==> src/rtl/mips_pkg.sv <==
// Shared definitions for the MIPS pipeline control blocks: FSM encoding for
// early branch resolution, the zero register number, and stall-need codes.
package mips_pkg;

   typedef enum logic [1:0] {
      ST_RUN     = 2'd0,
      ST_HOLD    = 2'd1,
      ST_RESOLVE = 2'd2
   } br_state_e;

   typedef enum logic [1:0] {
      NEED_NONE = 2'd0,
      NEED_ONE  = 2'd1,
      NEED_TWO  = 2'd2
   } stall_need_e;

   localparam logic [4:0] REG_ZERO = 5'd0;

   // True when destination r feeds a source the branch compares. $0 never
   // creates a dependency because it is hard-wired to zero.
   function automatic logic reg_match(input logic [4:0] r,
                                      input logic [4:0] rs,
                                      input logic [4:0] rt,
                                      input logic       uses_rt);
      return (r != REG_ZERO) && ((r == rs) || (uses_rt && (r == rt)));
   endfunction

endpackage

==> src/rtl/sat_counter.sv <==
// Up-counter that sticks at all-ones instead of wrapping.
module sat_counter #(
   parameter int W = 16
) (
   input  logic         Clk,
   input  logic         Rst,
   input  logic         Inc,
   output logic [W-1:0] Q
);

   logic [W-1:0] q_q, q_d;

   // Next count: advance only when requested and not already saturated.
   always_comb begin
      q_d = q_q;
      if (Inc && (q_q != '1)) begin
         q_d = q_q + 1'b1;
      end
   end

   // Count register with synchronous reset.
   // NOTE: sequential state uses non-blocking assignments so every register
   // samples pre-edge values regardless of process evaluation order.
   always_ff @(posedge Clk) begin
      if (Rst) q_q <= '0;
      else     q_q <= q_d;
   end

   assign Q = q_q;

endmodule

==> src/rtl/branch_hazard_ctrl.sv <==
// Early (ID-stage) branch resolution sequencer: classifies the data hazard of
// a branch against EX/MEM producers, stalls the front end for the required
// number of cycles, then resolves, redirects the PC and keeps statistics.
module branch_hazard_ctrl
   import mips_pkg::*;
#(
   parameter int CNT_W = 16
) (
   input  logic             Clk,
   input  logic             Rst,
   input  logic             ID_Branch,
   input  logic             ID_Jump,
   input  logic             ID_UsesRt,
   input  logic [4:0]       ID_Rs,
   input  logic [4:0]       ID_Rt,
   input  logic             EX_RegWrite,
   input  logic             EX_MemRead,
   input  logic [4:0]       EX_WriteReg,
   input  logic             MEM_MemRead,
   input  logic [4:0]       MEM_WriteReg,
   input  logic             BranchTaken,
   output logic             PCWrite,
   output logic             IFID_Write,
   output logic             IDEX_Bubble,
   output logic             IFID_Flush,
   output logic             PCSrcBranch,
   output logic [CNT_W-1:0] BranchCnt,
   output logic [CNT_W-1:0] TakenCnt,
   output logic [CNT_W-1:0] StallCnt
);

   br_state_e   state_q, state_d, state_eff;
   stall_need_e need;
   logic        ex_match, mem_match;
   logic        stall_cyc, resolve_cyc;

   assign ex_match  = reg_match(EX_WriteReg,  ID_Rs, ID_Rt, ID_UsesRt);
   assign mem_match = reg_match(MEM_WriteReg, ID_Rs, ID_Rt, ID_UsesRt);

   // Stall need of the branch in ID; a load in EX is the worst case.
   always_comb begin
      need = NEED_NONE;
      if (EX_MemRead && ex_match)        need = NEED_TWO;
      else if (EX_RegWrite && ex_match)  need = NEED_ONE;
      else if (MEM_MemRead && mem_match) need = NEED_ONE;
   end

   // Next-state and control decode; reset forces RUN decoding so outputs
   // agree with the pipeline registers being cleared in the same cycle.
   // NOTE: every output of this block gets a default first so no path can
   // leave a value unassigned and infer a latch.
   always_comb begin
      state_eff   = Rst ? ST_RUN : state_q;
      state_d     = ST_RUN;
      stall_cyc   = 1'b0;
      resolve_cyc = 1'b0;
      PCWrite     = 1'b1;
      IFID_Write  = 1'b1;
      IDEX_Bubble = 1'b0;
      IFID_Flush  = 1'b0;
      PCSrcBranch = 1'b0;
      case (state_eff)
         ST_RUN: begin
            if (ID_Branch) begin
               case (need)
                  NEED_TWO: begin stall_cyc = 1'b1; state_d = ST_HOLD;    end
                  NEED_ONE: begin stall_cyc = 1'b1; state_d = ST_RESOLVE; end
                  default:  resolve_cyc = 1'b1;
               endcase
            end else if (ID_Jump) begin
               IFID_Flush = 1'b1;
            end
         end
         ST_HOLD: begin
            stall_cyc = 1'b1;
            state_d   = ST_RESOLVE;
         end
         ST_RESOLVE: resolve_cyc = 1'b1;
         default:    state_d = ST_RUN;
      endcase
      if (stall_cyc) begin
         PCWrite     = 1'b0;
         IFID_Write  = 1'b0;
         IDEX_Bubble = 1'b1;
      end
      if (resolve_cyc) begin
         IFID_Flush  = BranchTaken;
         PCSrcBranch = BranchTaken;
      end
   end

   // State register with synchronous reset to RUN.
   always_ff @(posedge Clk) begin
      if (Rst) state_q <= ST_RUN;
      else     state_q <= state_d;
   end

   sat_counter #(.W(CNT_W)) u_branch_cnt (
      .Clk (Clk),
      .Rst (Rst),
      .Inc (resolve_cyc),
      .Q   (BranchCnt)
   );

   sat_counter #(.W(CNT_W)) u_taken_cnt (
      .Clk (Clk),
      .Rst (Rst),
      .Inc (resolve_cyc & BranchTaken),
      .Q   (TakenCnt)
   );

   sat_counter #(.W(CNT_W)) u_stall_cnt (
      .Clk (Clk),
      .Rst (Rst),
      .Inc (stall_cyc),
      .Q   (StallCnt)
   );

endmodule

==> config.mk <==
export PLATFORM = asap7
export DESIGN_NAME = branch_hazard_ctrl
export DESIGN_NICKNAME = d
export VERILOG_FILES = /design/src/rtl/mips_pkg.sv /design/src/rtl/sat_counter.sv /design/src/rtl/branch_hazard_ctrl.sv
export SDC_FILE = /design/constraint.sdc
export NUM_CORES = 1
export LEC_CHECK = 0
export BUFFER_PORTS_ARGS = -buffer_cell BUFx2_ASAP7_75t_R
export CAP_MARGIN = 10
export CORE_ASPECT_RATIO = 0.75
export CORE_MARGIN = 2
export CORE_UTILIZATION = 33
export CORNER = BC
export DETAILED_ROUTE_END_ITERATION = 7
export GPL_TIMING_DRIVEN = 0
export PLACE_DENSITY = 0.54
export SYNTH_ARGS = -nofsm -noshare
export SYNTH_HDL_FRONTEND = slang
export SYNTH_SLANG_ARGS = --single-unit
export TNS_END_PERCENT = 50
==> constraint.sdc <==
# times in ps, capacitances in fF
create_clock -name Clk -period 880 [get_ports Clk]
set_clock_uncertainty 5 [all_clocks]
set_input_delay 264 -clock Clk [delete_from_list [all_inputs] [get_ports Clk]]
set_output_delay 264 -clock Clk [all_outputs]
set_load 1 [all_outputs]
# ---- After elaboration in Yosys (flattened, before gate mapping)
# Cells that the tools add are included.
dict set report word_totals {
  elab_cells 55
  register_bits 50
}
dict set report classes {
  reduce_logical 16
  n_bitwise 1
  n_mux 20
  eq_ne 11
  addsub 3
}
# operator count
set op_table {}
lappend op_table {{$add A16 B1 Y16 const B} 3}
lappend op_table {{$ne A16 B16 Y1 const B} 3}
lappend op_table {{$eq A5 B5 Y1} 4}
lappend op_table {{$mux W1} 13}
lappend op_table {{$logic_and A1 B1 Y1} 10}
lappend op_table {{$reduce_bool A5 Y1} 2}
lappend op_table {{$pmux W2 S2} 2}
lappend op_table {{$mux W2} 3}
lappend op_table {{$eq A2 B1 Y1 const B} 2}
lappend op_table {{$eq A2 B2 Y1 const B} 2}
lappend op_table {{$pmux W1 S2} 2}
lappend op_table {{$logic_not A2 Y1} 1}
lappend op_table {{$logic_or A1 B1 Y1} 2}
lappend op_table {{$reduce_or A2 Y1} 1}
lappend op_table {{$and A1 B1 Y1} 1}

# ---- Longest topological paths before layout
# Gate-level depths: netlist of the first run.
dict set report depth {
  ltp_word 15
  mapped_depth 10
  ltp_nobuf 8
}

# ---- Cells and area by module
# A second synthesis of the first run with hierarchy kept.
dict set report unflattened {
  hier_cells 342
  hier_area_um2 45.665
}
# mod cells_per_inst area_per_inst_um2 n_inst seq_area_each_um2
set modules_own_cells {}
lappend modules_own_cells {sat_counter 95 12.787 3 4.666}
lappend modules_own_cells {branch_hazard_ctrl 57 7.305 1 0.583}

# ---- Least setup slack after synthesis of the first run
# Ideal clock, no wire load.
dict set report synth_path {
  path_type {input-to-output}
  startpoint {in ID_Rt[2]}
  endpoint {out IFID_Flush}
  required_ps 611.0
  path_stages 7
  slack_ps 170.1
  t_arrival_ps 440.9
  cell_sequence {INVx1 -> AO222x2 -> OR5x1 -> AO21x1 -> AND3x1 -> BUFx2 -> AO32x1}
}
dict set report synth_via {
  elab_chain_len 14
  word_cells_on_any_way 21
  classes_between {4 x eq/ne; 7 x mux; 10 x reduce/logical}
}
# element line
set synth_lines {}
lappend synth_lines {{start, declared} branch_hazard_ctrl.sv:15} ;# input logic [4:0] ID_Rt,
lappend synth_lines {{$eq A5 B5 Y1} mips_pkg.sv:25} ;# return (r != REG_ZERO) && ((r == rs) || (uses_rt && (r == rt)));
lappend synth_lines {{$logic_and A1 B1 Y1} mips_pkg.sv:25}
lappend synth_lines {{$logic_or A1 B1 Y1} mips_pkg.sv:25}
lappend synth_lines {{$logic_and A1 B1 Y1} mips_pkg.sv:25}
lappend synth_lines {{$logic_and A1 B1 Y1} branch_hazard_ctrl.sv:45} ;# else if (MEM_MemRead && mem_match) need = NEED_ONE;
lappend synth_lines {{$mux W1} branch_hazard_ctrl.sv:45}
lappend synth_lines {{$mux W1} branch_hazard_ctrl.sv:44} ;# else if (EX_RegWrite && ex_match) need = NEED_ONE;
lappend synth_lines {{$mux W2 (*)} branch_hazard_ctrl.sv:43} ;# if (EX_MemRead && ex_match) need = NEED_TWO;
lappend synth_lines {{$eq A2 B1 Y1 or $eq A2 B2 Y1 (tied branches)} branch_hazard_ctrl.sv:65} ;# case (need)
lappend synth_lines {{$reduce_or A2 Y1 (no line) (*)} --}
lappend synth_lines {{$mux W1 (*)} branch_hazard_ctrl.sv:65}
lappend synth_lines {{$mux W1 (*)} branch_hazard_ctrl.sv:64} ;# if (ID_Branch) begin
lappend synth_lines {{$pmux W1 S2 (*)} branch_hazard_ctrl.sv:62} ;# case (state_eff)
lappend synth_lines {{$mux W1 (*)} branch_hazard_ctrl.sv:86} ;# if (resolve_cyc) begin
lappend synth_lines {{end, declared} branch_hazard_ctrl.sv:25} ;# output logic IFID_Flush,
# Mark *: on every way between the ends. The rest lies on a longest branch, timed or not.

# ---- Worst setup path after layout of the first run
dict set report layout_path {
  startpoint {in EX_WriteReg[0]}
  endpoint {out IFID_Flush}
}
dict set report layout_via {
  elab_chain_len 13
  word_cells_on_any_way 17
  classes_between {4 x eq/ne; 6 x mux; 7 x reduce/logical}
}
# element line
set layout_lines {}
lappend layout_lines {{start, declared} branch_hazard_ctrl.sv:18} ;# input logic [4:0] EX_WriteReg,
lappend layout_lines {{$eq A5 B5 Y1} mips_pkg.sv:25}
lappend layout_lines {{$logic_and A1 B1 Y1} mips_pkg.sv:25}
lappend layout_lines {{$logic_or A1 B1 Y1} mips_pkg.sv:25}
lappend layout_lines {{$logic_and A1 B1 Y1 (*)} mips_pkg.sv:25}
lappend layout_lines {{$logic_and A1 B1 Y1} branch_hazard_ctrl.sv:44}
lappend layout_lines {{$mux W1} branch_hazard_ctrl.sv:44}
lappend layout_lines {{$mux W2 (*)} branch_hazard_ctrl.sv:43}
lappend layout_lines {{$eq A2 B1 Y1 or $eq A2 B2 Y1 (tied branches)} branch_hazard_ctrl.sv:65}
lappend layout_lines {{$reduce_or A2 Y1 (no line) (*)} --}
lappend layout_lines {{$mux W1 (*)} branch_hazard_ctrl.sv:65}
lappend layout_lines {{$mux W1 (*)} branch_hazard_ctrl.sv:64}
lappend layout_lines {{$pmux W1 S2 (*)} branch_hazard_ctrl.sv:62}
lappend layout_lines {{$mux W1 (*)} branch_hazard_ctrl.sv:86}
# Marks and branches as above.

==> metrics.md, run 1 <==
| Metric | Value |
|---|---|
| Fraction of registers with async set/reset | 0% |
| Io pins | a little over 80 |
| Max-slew headroom | 81.1% |
| Drt pass-1 iters | 4 |
| Hold WC Path Type | flip-flop to flip-flop |
| Total track usage | 5.57% |
| Cell variety after synth | 38 |
| Skew-Pair Late Insertion Delay | 46 ps |
| Power Dens Cells | 2920 mW/mm^2 |
| Initial Utilization | between 30 and 40% |
| H-tree Lvls | 2 |
| Kind of start point of the critical path | primary input |
| Slew Limit Fails | 0 |
| Synth warn | 1 |
| Crit Path Max Fanout | 10 |
| Share of cells above drive strength 1 | 38.1% |
| Cell leakage power | 35.6 nW |
| Rows | 37 |
| Layout Nets | 501 |
| Core area | 136 um^2 |
| Critical Path, Cell by Cell | BUFx2, INVx1, AO222x2, OR5x1, AO21x1, AND3x1, BUFx2, AO32x1, BUFx2 |
| Crit path DAT | ~480 ps |
| Worst vdd ir | 0.00101 V |
| Worst path slowest cell | OR5x1 |
| Total gr overflow | 0 |
| Final hold vios | 0 |
| Total chip power | about 0.16 mW |
| Post-CTS repair timing setup buffer count | 0 |
| Avg Synthesized Cell Area | 0.122 um^2 |
| # resized after CTS | 0 |
| Clock Sinks | 50 |
| Die Height | 14.3 um |
| Final setup viols | 0 |
| Final wirelength | 1210 um |
| RSZ-0062 raised after global routing | no |
| Cell Area, Synth | 46.8 um^2 |
| Mapped Cells | 385 |
| Sequential-to-total area share from yosys stat | 31.1% |
| Root Driver | BUFx4 |
| WL M2 | between 500 and 600 um |
| Horiz. Die Dim | 17.8 um |
| Register bit total from synthesis | 50 |
| DPL Wire Length | 948 um |
| # port buffers | 80 |
| Cts bufs inserted | 5 |
| Vias in the first global route | 3,577 |
| Worst Setup End Kind | output pin |
| WP data required | 611 ps |
| Primary FF master, synth | DFFHQNx1 |
| Largest net degree at the start of global routing | 17 |
| Post-layout min period | 753 ps |
| Placer Congestion | 0.549 |
| Max-cap viol count | 0 |
| Area grow syn2layout | 18.8% |
| First-pass GRT wire length | 1870 um |
| Final TNS setup | 0 ps |
| Die ar. | 254 um^2 |
| M4 Wirelength | 124 um |
| Worst-case clock buffer depth | 2 |
| Post-route ant nets | 0 |
| First DRT Iteration DRCs | 95 |
| WL M3 | approximately 490 um |
| Clock transition at path regs | 23 ps |
| Cell mode on critical path | BUFx2 |
| Residual DRC | 0 |
| Via density | slightly above 7 |
| Run status | finished, final reports clean |
| CP peak stage delay | 37 ps |
| CTS tree | built |
| Slew @ Worst Pin | 60.6 ps |
| CP Class | primary input to output pin |
| Period utilization | 85.6% |
| Hold-fix buffers, CTS | 0 |
| Syn nets | 414 |
| N_diodes | 0 |
| WL/cell | 2.21 um |
| Vias | between 3,000 and 4,000 |
| Fmax | roughly 1300 MHz |
==> layout make-up <==
cell class / count / area [um^2]
buffer: 19 / 1.39
clock buffer: 6 / 0.627
clock inverter: 2 / 0.204
fill: 727 / 80.8
inverter: 63 / 2.77
multi-input combinational: 253 / 28.1
sequential: 50 / 14.6
tap: 74 / 2.16
timing repair buffer: 80 / 5.83
==> cells in the final DEF (no fill, tap or decap), types with 6 or more instances in the layout <==
cell and count:
AOI211x1 6, OR2x2 6, AO21x1 26, XNOR2x2 12
OAI21x1 6, NAND2x1 17, BUFx2 99, OR5x1 12
OR3x1 19, OA21x2 11, DFFHQNx1 50, AND4x1 8
AND2x2 6, OA211x2 11, INVx1 62, AO31x2 7
AND3x1 34, NOR2x1 15, OR4x1 18
==> flip-flops by register name (all words and copies together) (netlist names) <==
register / count
state_q: 2
u_stall_cnt.Q: 16
u_branch_cnt.Q: 16
u_taken_cnt.Q: 16
==> through the flow <==
stage                     setup slack [ps]  hold slack, ps  cells  utilization, %  instance area (um^2)
after floorplan                        170            36.2    385               -                  46.8
after global placement                 126            38.0    539            40.2                  54.8
after detailed placement               126            37.9    539            40.2                  54.8
after CTS                              126            38.6    547            40.8                  55.7
after global routing                   119            40.7    547            40.8                  55.7
final                                  127            39.3    547            40.8                  55.7
==> worst max-delay path: cells and delay by family <==
kind / cells / cell delay, ps
buffers and inverters: 4 / 70
and+or+nand+nor: 2 / 62
AOI/OAI and AO/OA: 3 / 86
==> final timing paths <==
check / from / end / slack, ps / cells after the start
hold / removal: u_stall_cnt.Q[14] / u_stall_cnt.Q[14] / 39 / 1
hold reg to reg: u_stall_cnt.Q[14] / u_stall_cnt.Q[14] / 39 / 1
setup / recovery: EX_WriteReg[0] / IFID_Flush / 127 / 9
setup reg to reg: u_branch_cnt.Q[1] / u_branch_cnt.Q[4] / 594 / 8
==> layer usage <==
metal / track usage [%] / vias to the layer above / share of wire, %
M2: 13.9 / 2033 / 45
M7: 0 / - / 0
M3: 9.18 / 243 / 41
M5: 1.54 / 0 / 4.0
M6: 0 / 0 / 0
M4: 2.81 / 51 / 10
M1: - / 1540 / -
==> cells by family (layout without fill, tap and decap cells) <==
kind of cell	after synthesis	in the layout	synth area share (%)
xor gates and xnor gates	17	17	5.82
and+or+nand+nor	159	159	33.8
AOI/OAI and AO/OA	77	77	20.3
buffers and inverters	82	170	8.87
DFF	50	50	31.1
==> cells in the mapped netlist, types with 6 or more instances <==
library cell | number | area [um^2]
AO31x2 | 7 | 1.63
OA21x2 | 11 | 1.12
OR3x1 | 19 | 1.66
XNOR2x2 | 12 | 1.92
DFFHQNx1 | 50 | 14.6
OR2x2 | 6 | 0.525
AO21x1 | 26 | 2.27
OAI21x1 | 6 | 0.700
NOR2x1 | 15 | 1.31
OR4x1 | 18 | 1.84
INVx1 | 62 | 2.71
AOI211x1 | 6 | 1.05
AND2x2 | 6 | 0.525
AND4x1 | 8 | 0.816
OR5x1 | 12 | 1.40
OA211x2 | 11 | 1.28
NAND2x1 | 17 | 1.49
AND3x1 | 34 | 2.97
BUFx2 | 19 | 1.39
==> power by group <==
group | internal, mW | switching [mW] | leakage, nW
clock network | 0.0185 | 0.0318 | 0.631
registers | 0.0860 | 0.000864 | 8.24
logic | 0.0121 | 0.0135 | 26.7
total | 0.117 | 0.0462 | 35.6
Power figures use the tool's default switching activity.
==> run 2: changes to the inputs <==
- CORE_UTILIZATION: 33 -> 60
- PLACE_DENSITY: 0.54 -> 0.87
==> run 2 against run 1 <==
  * Non-clock buffer count is the same
  * Wire length shrank 8.2%
  * Maximum frequency shrank 0.18%
  * Final area shrank 1.3%
  * Sequential power is essentially flat
  * Combinational power is essentially flat
  * Cell count shrank 3.7%
  * Critical path depth is the same
  * Worst hold slack gained 0.38 ps
  * Sequential share of layout area grew 0.34 points
  * Core utilization grew 34 points
==> metrics.md, run 2 (synthesized netlist as in run 1, its figures left out) <==
| Metric | Value |
|---|---|
| First DRT Iteration DRCs | 80 (was 95) |
| WL/cell | 2.10 um (was 2.21 um) |
| RR Endpoint | u_branch_cnt.Q[0] (was u_branch_cnt.Q[4]) |
| Clock Sinks | 50 (unchanged) |
| Worst-case clock buffer depth | 2 (unchanged) |
| Area grow syn2layout | 17.3% (was 18.8%) |
| Residual DRC | 0 (unchanged) |
| Worst hold stages | 1 (unchanged) |
| Placer Congestion | 0.570 (was 0.549) |
| Via density | 7.54 (was 7.07) |
| Commonest non-fill, non-tap cells in the layout | BUFx2, INVx1, DFFHQNx1 (unchanged) |
| Final hold vios | 0 (unchanged) |
| CP Class | primary input to output pin (unchanged) |
| Vias in the first global route | 3,678 (was 3,577) |
| # resized after CTS | 0 (unchanged) |
| Initial Utilization | 63.6% (was 34.3%) |
| Final setup viols | 0 (unchanged) |
| Die Height | 11.7 um (was 14.3 um) |
| Max-cap viol count | 0 (unchanged) |
| Comb pwr share | 16.3% (was 15.8%) |
| Cell area after layout | 54.9 um^2 (was 55.7 um^2) |
| R2r setup slk | 595 ps (was 594 ps) |
| Core area | 73.6 um^2 (was 136 um^2) |
| Cts bufs inserted | 5 (unchanged) |
| Vias | 3,974 (was 3,867) |
| RSZ-0062 raised after global routing | no (unchanged) |
| Slew Limit Fails | 0 (unchanged) |
| DP Area | 54.2 um^2 (was 54.8 um^2) |
| Rows | 27 (was 37) |
| Final wirelength | 1110 um (was 1210 um) |
| Total gr overflow | 0 (unchanged) |
| Worst Setup End Kind | output pin (unchanged) |
| Crit Path Max Fanout | 10 (unchanged) |
| Drt pass-1 iters | 4 (unchanged) |
| Fmax | 1330 MHz (about the same) |
| Horiz. Die Dim | 14.2 um (was 17.8 um) |
| Worst Reg2Reg Path Length in Cells | 7 (was 8) |
| Hold EP | u_stall_cnt.Q[14] (unchanged) |
| Io pins | 82 (unchanged) |
| Clock transition at path regs | 33 ps (was 23 ps) |
| Cell Int Power | 0.113 mW (was 0.117 mW) |
| Reg power frac | 55.6% (was 53.3%) |
| Reg-to-reg startpoint | u_branch_cnt.Q[1] (unchanged) |
| Max-slew headroom | 81.4% (was 81.1%) |
| Total track usage | 7.95% (was 5.57%) |
| Layout Nets | 501 (unchanged) |
| Power Dens Cells | 2850 mW/mm^2 (was 2920 mW/mm^2) |
| Post-CTS repair timing setup buffer count | 0 (unchanged) |
| Share of cells above drive strength 1 | 38.1% (unchanged) |
| Switching part of the total | 28.1% (was 28.4%) |
| Period utilization | 85.7% (was 85.6%) |
| DPL Wire Length | 893 um (was 948 um) |
| Cell leakage power | 35.5 nW (was 35.6 nW) |
| Post-route ant nets | 0 (unchanged) |
| Kind of start point of the critical path | primary input (unchanged) |
| Slew @ Worst Pin | 59.4 ps (was 60.6 ps) |
| Crit path DAT | 485 ps (was 484 ps) |
| Net Sw Power | 0.0440 mW (was 0.0462 mW) |
| Post-layout min period | 754 ps (was 753 ps) |
| CTS tree | built (unchanged) |
| Hold WC Path Type | flip-flop to flip-flop (unchanged) |
| Hold path start | u_stall_cnt.Q[14] (unchanged) |
| Most common cell after layout, fill and taps aside | BUFx2 (unchanged) |
| Run status | finished, final reports clean (unchanged) |
| Skew-Pair Late Insertion Delay | 44 ps (was 46 ps) |
| Final TNS setup | 0 ps (unchanged) |
| Final core utilization | 74.6% (was 40.8%) |
| Worst vdd ir | 0.00148 V (was 0.00101 V) |
| N_diodes | 0 (unchanged) |
| Hold-fix buffers, CTS | 0 (unchanged) |
| WP data required | 611 ps (about the same) |
| Largest net degree at the start of global routing | 16 (was 17) |
| H-tree Lvls | 2 (unchanged) |
| Clock share of power | 28.1% (was 30.9%) |
| # port buffers | 80 (unchanged) |
| Die ar. | 165 um^2 (was 254 um^2) |
| First-pass GRT wire length | 1750 um (was 1870 um) |
| Root Driver | BUFx2 (was BUFx4) |
-- run 2: through the flow --
step | hold WS, ps | setup WS [ps] | total power [mW] | cells
finish | 39.7 | 126 | 0.157 | 527
detailed placement | 38.3 | 126 | 0.116 | 519
global placement | 37.7 | 129 | 0.116 | 519
CTS | 40.0 | 126 | 0.157 | 527
floorplan | 36.2 | 170 | 0.108 | 385
global route | 42.3 | 120 | 0.160 | 527
-- run 2: metal layers --
layer / global-route usage [%] / wire length [um] / share of wire, %
M5: 2.06 / 41 / 3.7
M7: 0 / 0 / 0
M3: 15.4 / 513 / 46
M2: 17.9 / 406 / 37
M6: 0 / 0 / 0
M4: 3.29 / 147 / 13
-- run 2: critical path, cell delays in order --
cell and delay [ps]:
BUFx2 13, INVx1 9, AO222x2 30, OR5x1 37, AO21x1 24, AND3x1 26
BUFx2 34, AO32x1 31, BUFx2 15
-- run 2: final cells by class --
| cell class | count | area [um^2] |
|---|---|---|
| buffer | 19 | 1.39 |
| clock inverter | 1 | 0.102 |
| multi-input combinational | 253 | 28.1 |
| timing repair buffer | 80 | 5.83 |
| clock buffer | 7 | 0.598 |
| fill | 395 | 18.7 |
| inverter | 63 | 2.77 |
| sequential | 50 | 14.6 |
| tap | 54 | 1.57 |
-- run 2: worst max path at each step --
| stage | start | end | slack (ps) | depth (start not counted) |
|---|---|---|---|---|
| after CTS | EX_WriteReg[0] | IFID_Flush | 126 | 9 |
| after floorplan | ID_Rt[2] | IFID_Flush | 170 | 7 |
| after detailed placement | EX_WriteReg[0] | IFID_Flush | 126 | 9 |
| after global placement | EX_WriteReg[0] | IFID_Flush | 129 | 9 |
| final | EX_WriteReg[0] | IFID_Flush | 126 | 9 |
| after global routing | EX_WriteReg[0] | IFID_Flush | 120 | 9 |
-- run 2: power groups by stage --
stage / clock [mW] / combinational (mW) / sequential, mW
after floorplan: 0 / 0.0178 / 0.0902
after global placement: 0 / 0.0252 / 0.0903
after detailed placement: 0 / 0.0255 / 0.0904
after CTS: 0.0440 / 0.0255 / 0.0870
after global routing: 0.0465 / 0.0265 / 0.0871
final: 0.0440 / 0.0255 / 0.0871
==> run 3: changes to the inputs <==
- CORE_UTILIZATION: 60 -> 59
- PLACE_DENSITY: 0.87 -> 0.86
- SYNTH_HIERARCHICAL: default -> 1
- SYNTH_MINIMUM_KEEP_SIZE: default -> 0
==> run 3 against run 2 <==
  * Clock power is 30% higher
  * Combinational power is 11% lower
  * Final area is 1.4% lower
  * Synthesized cell count is 11% lower
  * Core utilization is 1.0 points lower
  * Worst hold slack better by 2.3 ps
  * Sequential share of layout area is 0.37 points higher
  * Critical path depth is 1 lower
  * Via count is 20% lower
  * Setup slack better by 65 ps
  * Critical path type unchanged
==> metrics.md, run 3 <==
| Metric | Value |
|---|---|
| Die Height | 11.6 um (was 11.7 um) |
| CTS tree | built (unchanged) |
| Max-cap viol count | 0 (unchanged) |
| Cts bufs inserted | 5 (unchanged) |
| Skew-Pair Late Insertion Delay | 43 ps (was 44 ps) |
| First DRT Iteration DRCs | 76 (was 80) |
| DP Area | 53.1 um^2 (was 54.2 um^2) |
| Fraction of registers with async set/reset | 0% (unchanged) |
| Worst vdd ir | 0.00170 V (was 0.00148 V) |
| Hold WC Path Type | flip-flop to flip-flop (unchanged) |
| Cell Area, Synth | 45.7 um^2 (was 46.8 um^2) |
| Slew @ Worst Pin | 50.2 ps (was 59.4 ps) |
| Rows | 27 (unchanged) |
| Vias | 3,175 (was 3,974) |
| Synth top area cells | DFFHQNx1, XNOR2x2, NOR2x1 (was DFFHQNx1, AND3x1, INVx1) |
| Mapped Cells | 342 (was 385) |
| Residual DRC | 0 (unchanged) |
| Run status | finished, final reports clean (unchanged) |
| WP data required | 611 ps (about the same) |
| Vias in the first global route | 3,178 (was 3,678) |
| WL/cell | 1.90 um (was 2.10 um) |
| Cell variety after synth | 31 (was 38) |
| Die ar. | 165 um^2 (about the same) |
| Final hold vios | 0 (unchanged) |
| Horiz. Die Dim | 14.2 um (about the same) |
| First-pass GRT wire length | 1500 um (was 1750 um) |
| Avg Synthesized Cell Area | 0.134 um^2 (was 0.122 um^2) |
| Total track usage | 6.89% (was 7.95%) |
| Most common cell after layout, fill and taps aside | BUFx2 (unchanged) |
| Initial Utilization | 62.0% (was 63.6%) |
| Post-CTS repair timing setup buffer count | 0 (unchanged) |
| # port buffers | 81 (was 80) |
| Share of cells above drive strength 1 | 42.9% (was 38.1%) |
| Power Dens Cells | 3080 mW/mm^2 (was 2850 mW/mm^2) |
| Sequential-to-total area share from yosys stat | 31.9% (was 31.1%) |
| Total chip power | 0.167 mW (was 0.157 mW) |
| Drt pass-1 iters | 2 (was 4) |
| Layout Nets | 459 (was 501) |
| Top-area cell type share of the netlist area | 31.9% (was 31.1%) |
| Hold-fix buffers, CTS | 0 (unchanged) |
| Syn nets | 371 (was 414) |
| Cell leakage power | 37.1 nW (was 35.5 nW) |
| CP Class | primary input to output pin (unchanged) |
| Area grow syn2layout | 18.6% (was 17.3%) |
| RSZ-0062 raised after global routing | no (unchanged) |
| Synth top cells by count | NOR2x1, INVx1, DFFHQNx1 (was INVx1, DFFHQNx1, AND3x1) |
| Cell area after layout | 54.2 um^2 (was 54.9 um^2) |
| Fin cells | 485 (was 527) |
| Placer Congestion | 0.547 (was 0.570) |
| Cell taking the most area after synthesis | DFFHQNx1 (unchanged) |
| Crit Path Max Fanout | 5 (was 10) |
| Worst-case clock buffer depth | 2 (unchanged) |
| Via density | 6.55 (was 7.54) |
| DP Cell Count | 477 (was 519) |
| H-tree Lvls | 2 (unchanged) |
| Final wirelength | 921 um (was 1110 um) |
| Slew Limit Fails | 0 (unchanged) |
| Clock transition at path regs | 34 ps (was 33 ps) |
| Synth warn | 35 (was 1) |
| Crit path DAT | 420 ps (was 485 ps) |
| Clock Sinks | 50 (unchanged) |
| Max-slew headroom | 84.3% (was 81.4%) |
| Kind of start point of the critical path | primary input (unchanged) |
| Post-layout min period | 689 ps (was 754 ps) |
| Total gr overflow | 0 (unchanged) |
| Worst Setup End Kind | output pin (unchanged) |
| Fmax | 1450 MHz (was 1330 MHz) |
| Final setup viols | 0 (unchanged) |
| # resized after CTS | 0 (unchanged) |
| Final TNS setup | 0 ps (unchanged) |
| Io pins | 82 (unchanged) |
| N_diodes | 0 (unchanged) |
| Core area | 73.6 um^2 (unchanged) |
| Commonest non-fill, non-tap cells in the layout | BUFx2, NOR2x1, INVx1 (was BUFx2, INVx1, DFFHQNx1) |
| Post-route ant nets | 0 (unchanged) |
| Primary FF master, synth | DFFHQNx1 (unchanged) |
| DPL Wire Length | 781 um (was 893 um) |
| Period utilization | 78.3% (was 85.7%) |
| R2r setup slk | 628 ps (was 595 ps) |
| Root Driver | BUFx2 (unchanged) |
| Top-count cell post-synth | NOR2x1 (was INVx1) |
| Largest net degree at the start of global routing | 17 (was 16) |
| Register bit total from synthesis | 50 (unchanged) |
run 3: layout make-up:
cell class / instances / area, um^2
buffer: 13 / 1.17
clock buffer: 7 / 0.919
clock inverter: 1 / 0.117
fill: 372 / 19.4
inverter: 51 / 2.23
multi-input combinational: 228 / 27.7
sequential: 50 / 14.6
tap: 54 / 1.57
timing repair buffer: 81 / 5.90
run 3: stage by stage:
step	util (%)	setup WS [ps]	hold WS, ps
final	73.6	191	42.0
after global routing	73.6	186	43.0
after CTS	73.6	190	41.7
after detailed placement	72.2	191	40.2
after global placement	72.2	193	39.8
after floorplan	-	228	38.4
run 3: logic make-up (layout without fill, tap and decap cells):
logic type             Yosys count  after routing  synth area share (%)
buffers and inverters           64            153                  7.44
AND/OR/NAND/NOR                147            147                  33.4
AO/OA/AOI/OAI                   22             22                  5.62
XOR/XNOR                        59             59                  21.6
flip-flops                      50             50                  31.9
run 3: worst paths after layout:
kind | start | endpoint | depth (start not counted)
max reg2reg | state_q[0] | u_taken_cnt/Q[14] | 8
max | EX_WriteReg[0] | PCWrite | 8
min reg2reg | state_q[1] | state_q[1] | 1
min | state_q[1] | state_q[1] | 1
run 3: power breakdown:
part	total (mW)	switching [mW]	internal (mW)
registers	0.0870	0.000717	0.0862
clock network	0.0570	0.0301	0.0269
logic	0.0227	0.0106	0.0120
run 3: critical path, cell delays in order:
cell     delay [ps]
BUFx2            14
XNOR2x2          21
AND4x1           22
AO33x2           28
AOI22x1          18
OA22x2           24
BUFx2            14
BUFx2            13
run 3: routing by layer:
| layer | track usage (%) | vias up | routed length (um) |
|---|---|---|---|
| M6 | 0 | 0 | 0 |
| M2 | 14.6 | 1652 | 336 |
| M7 | 0 | - | 0 |
| M3 | 13.2 | 204 | 414 |
| M5 | 1.80 | 0 | 40 |
| M1 | - | 1273 | - |
| M4 | 4.14 | 46 | 130 |
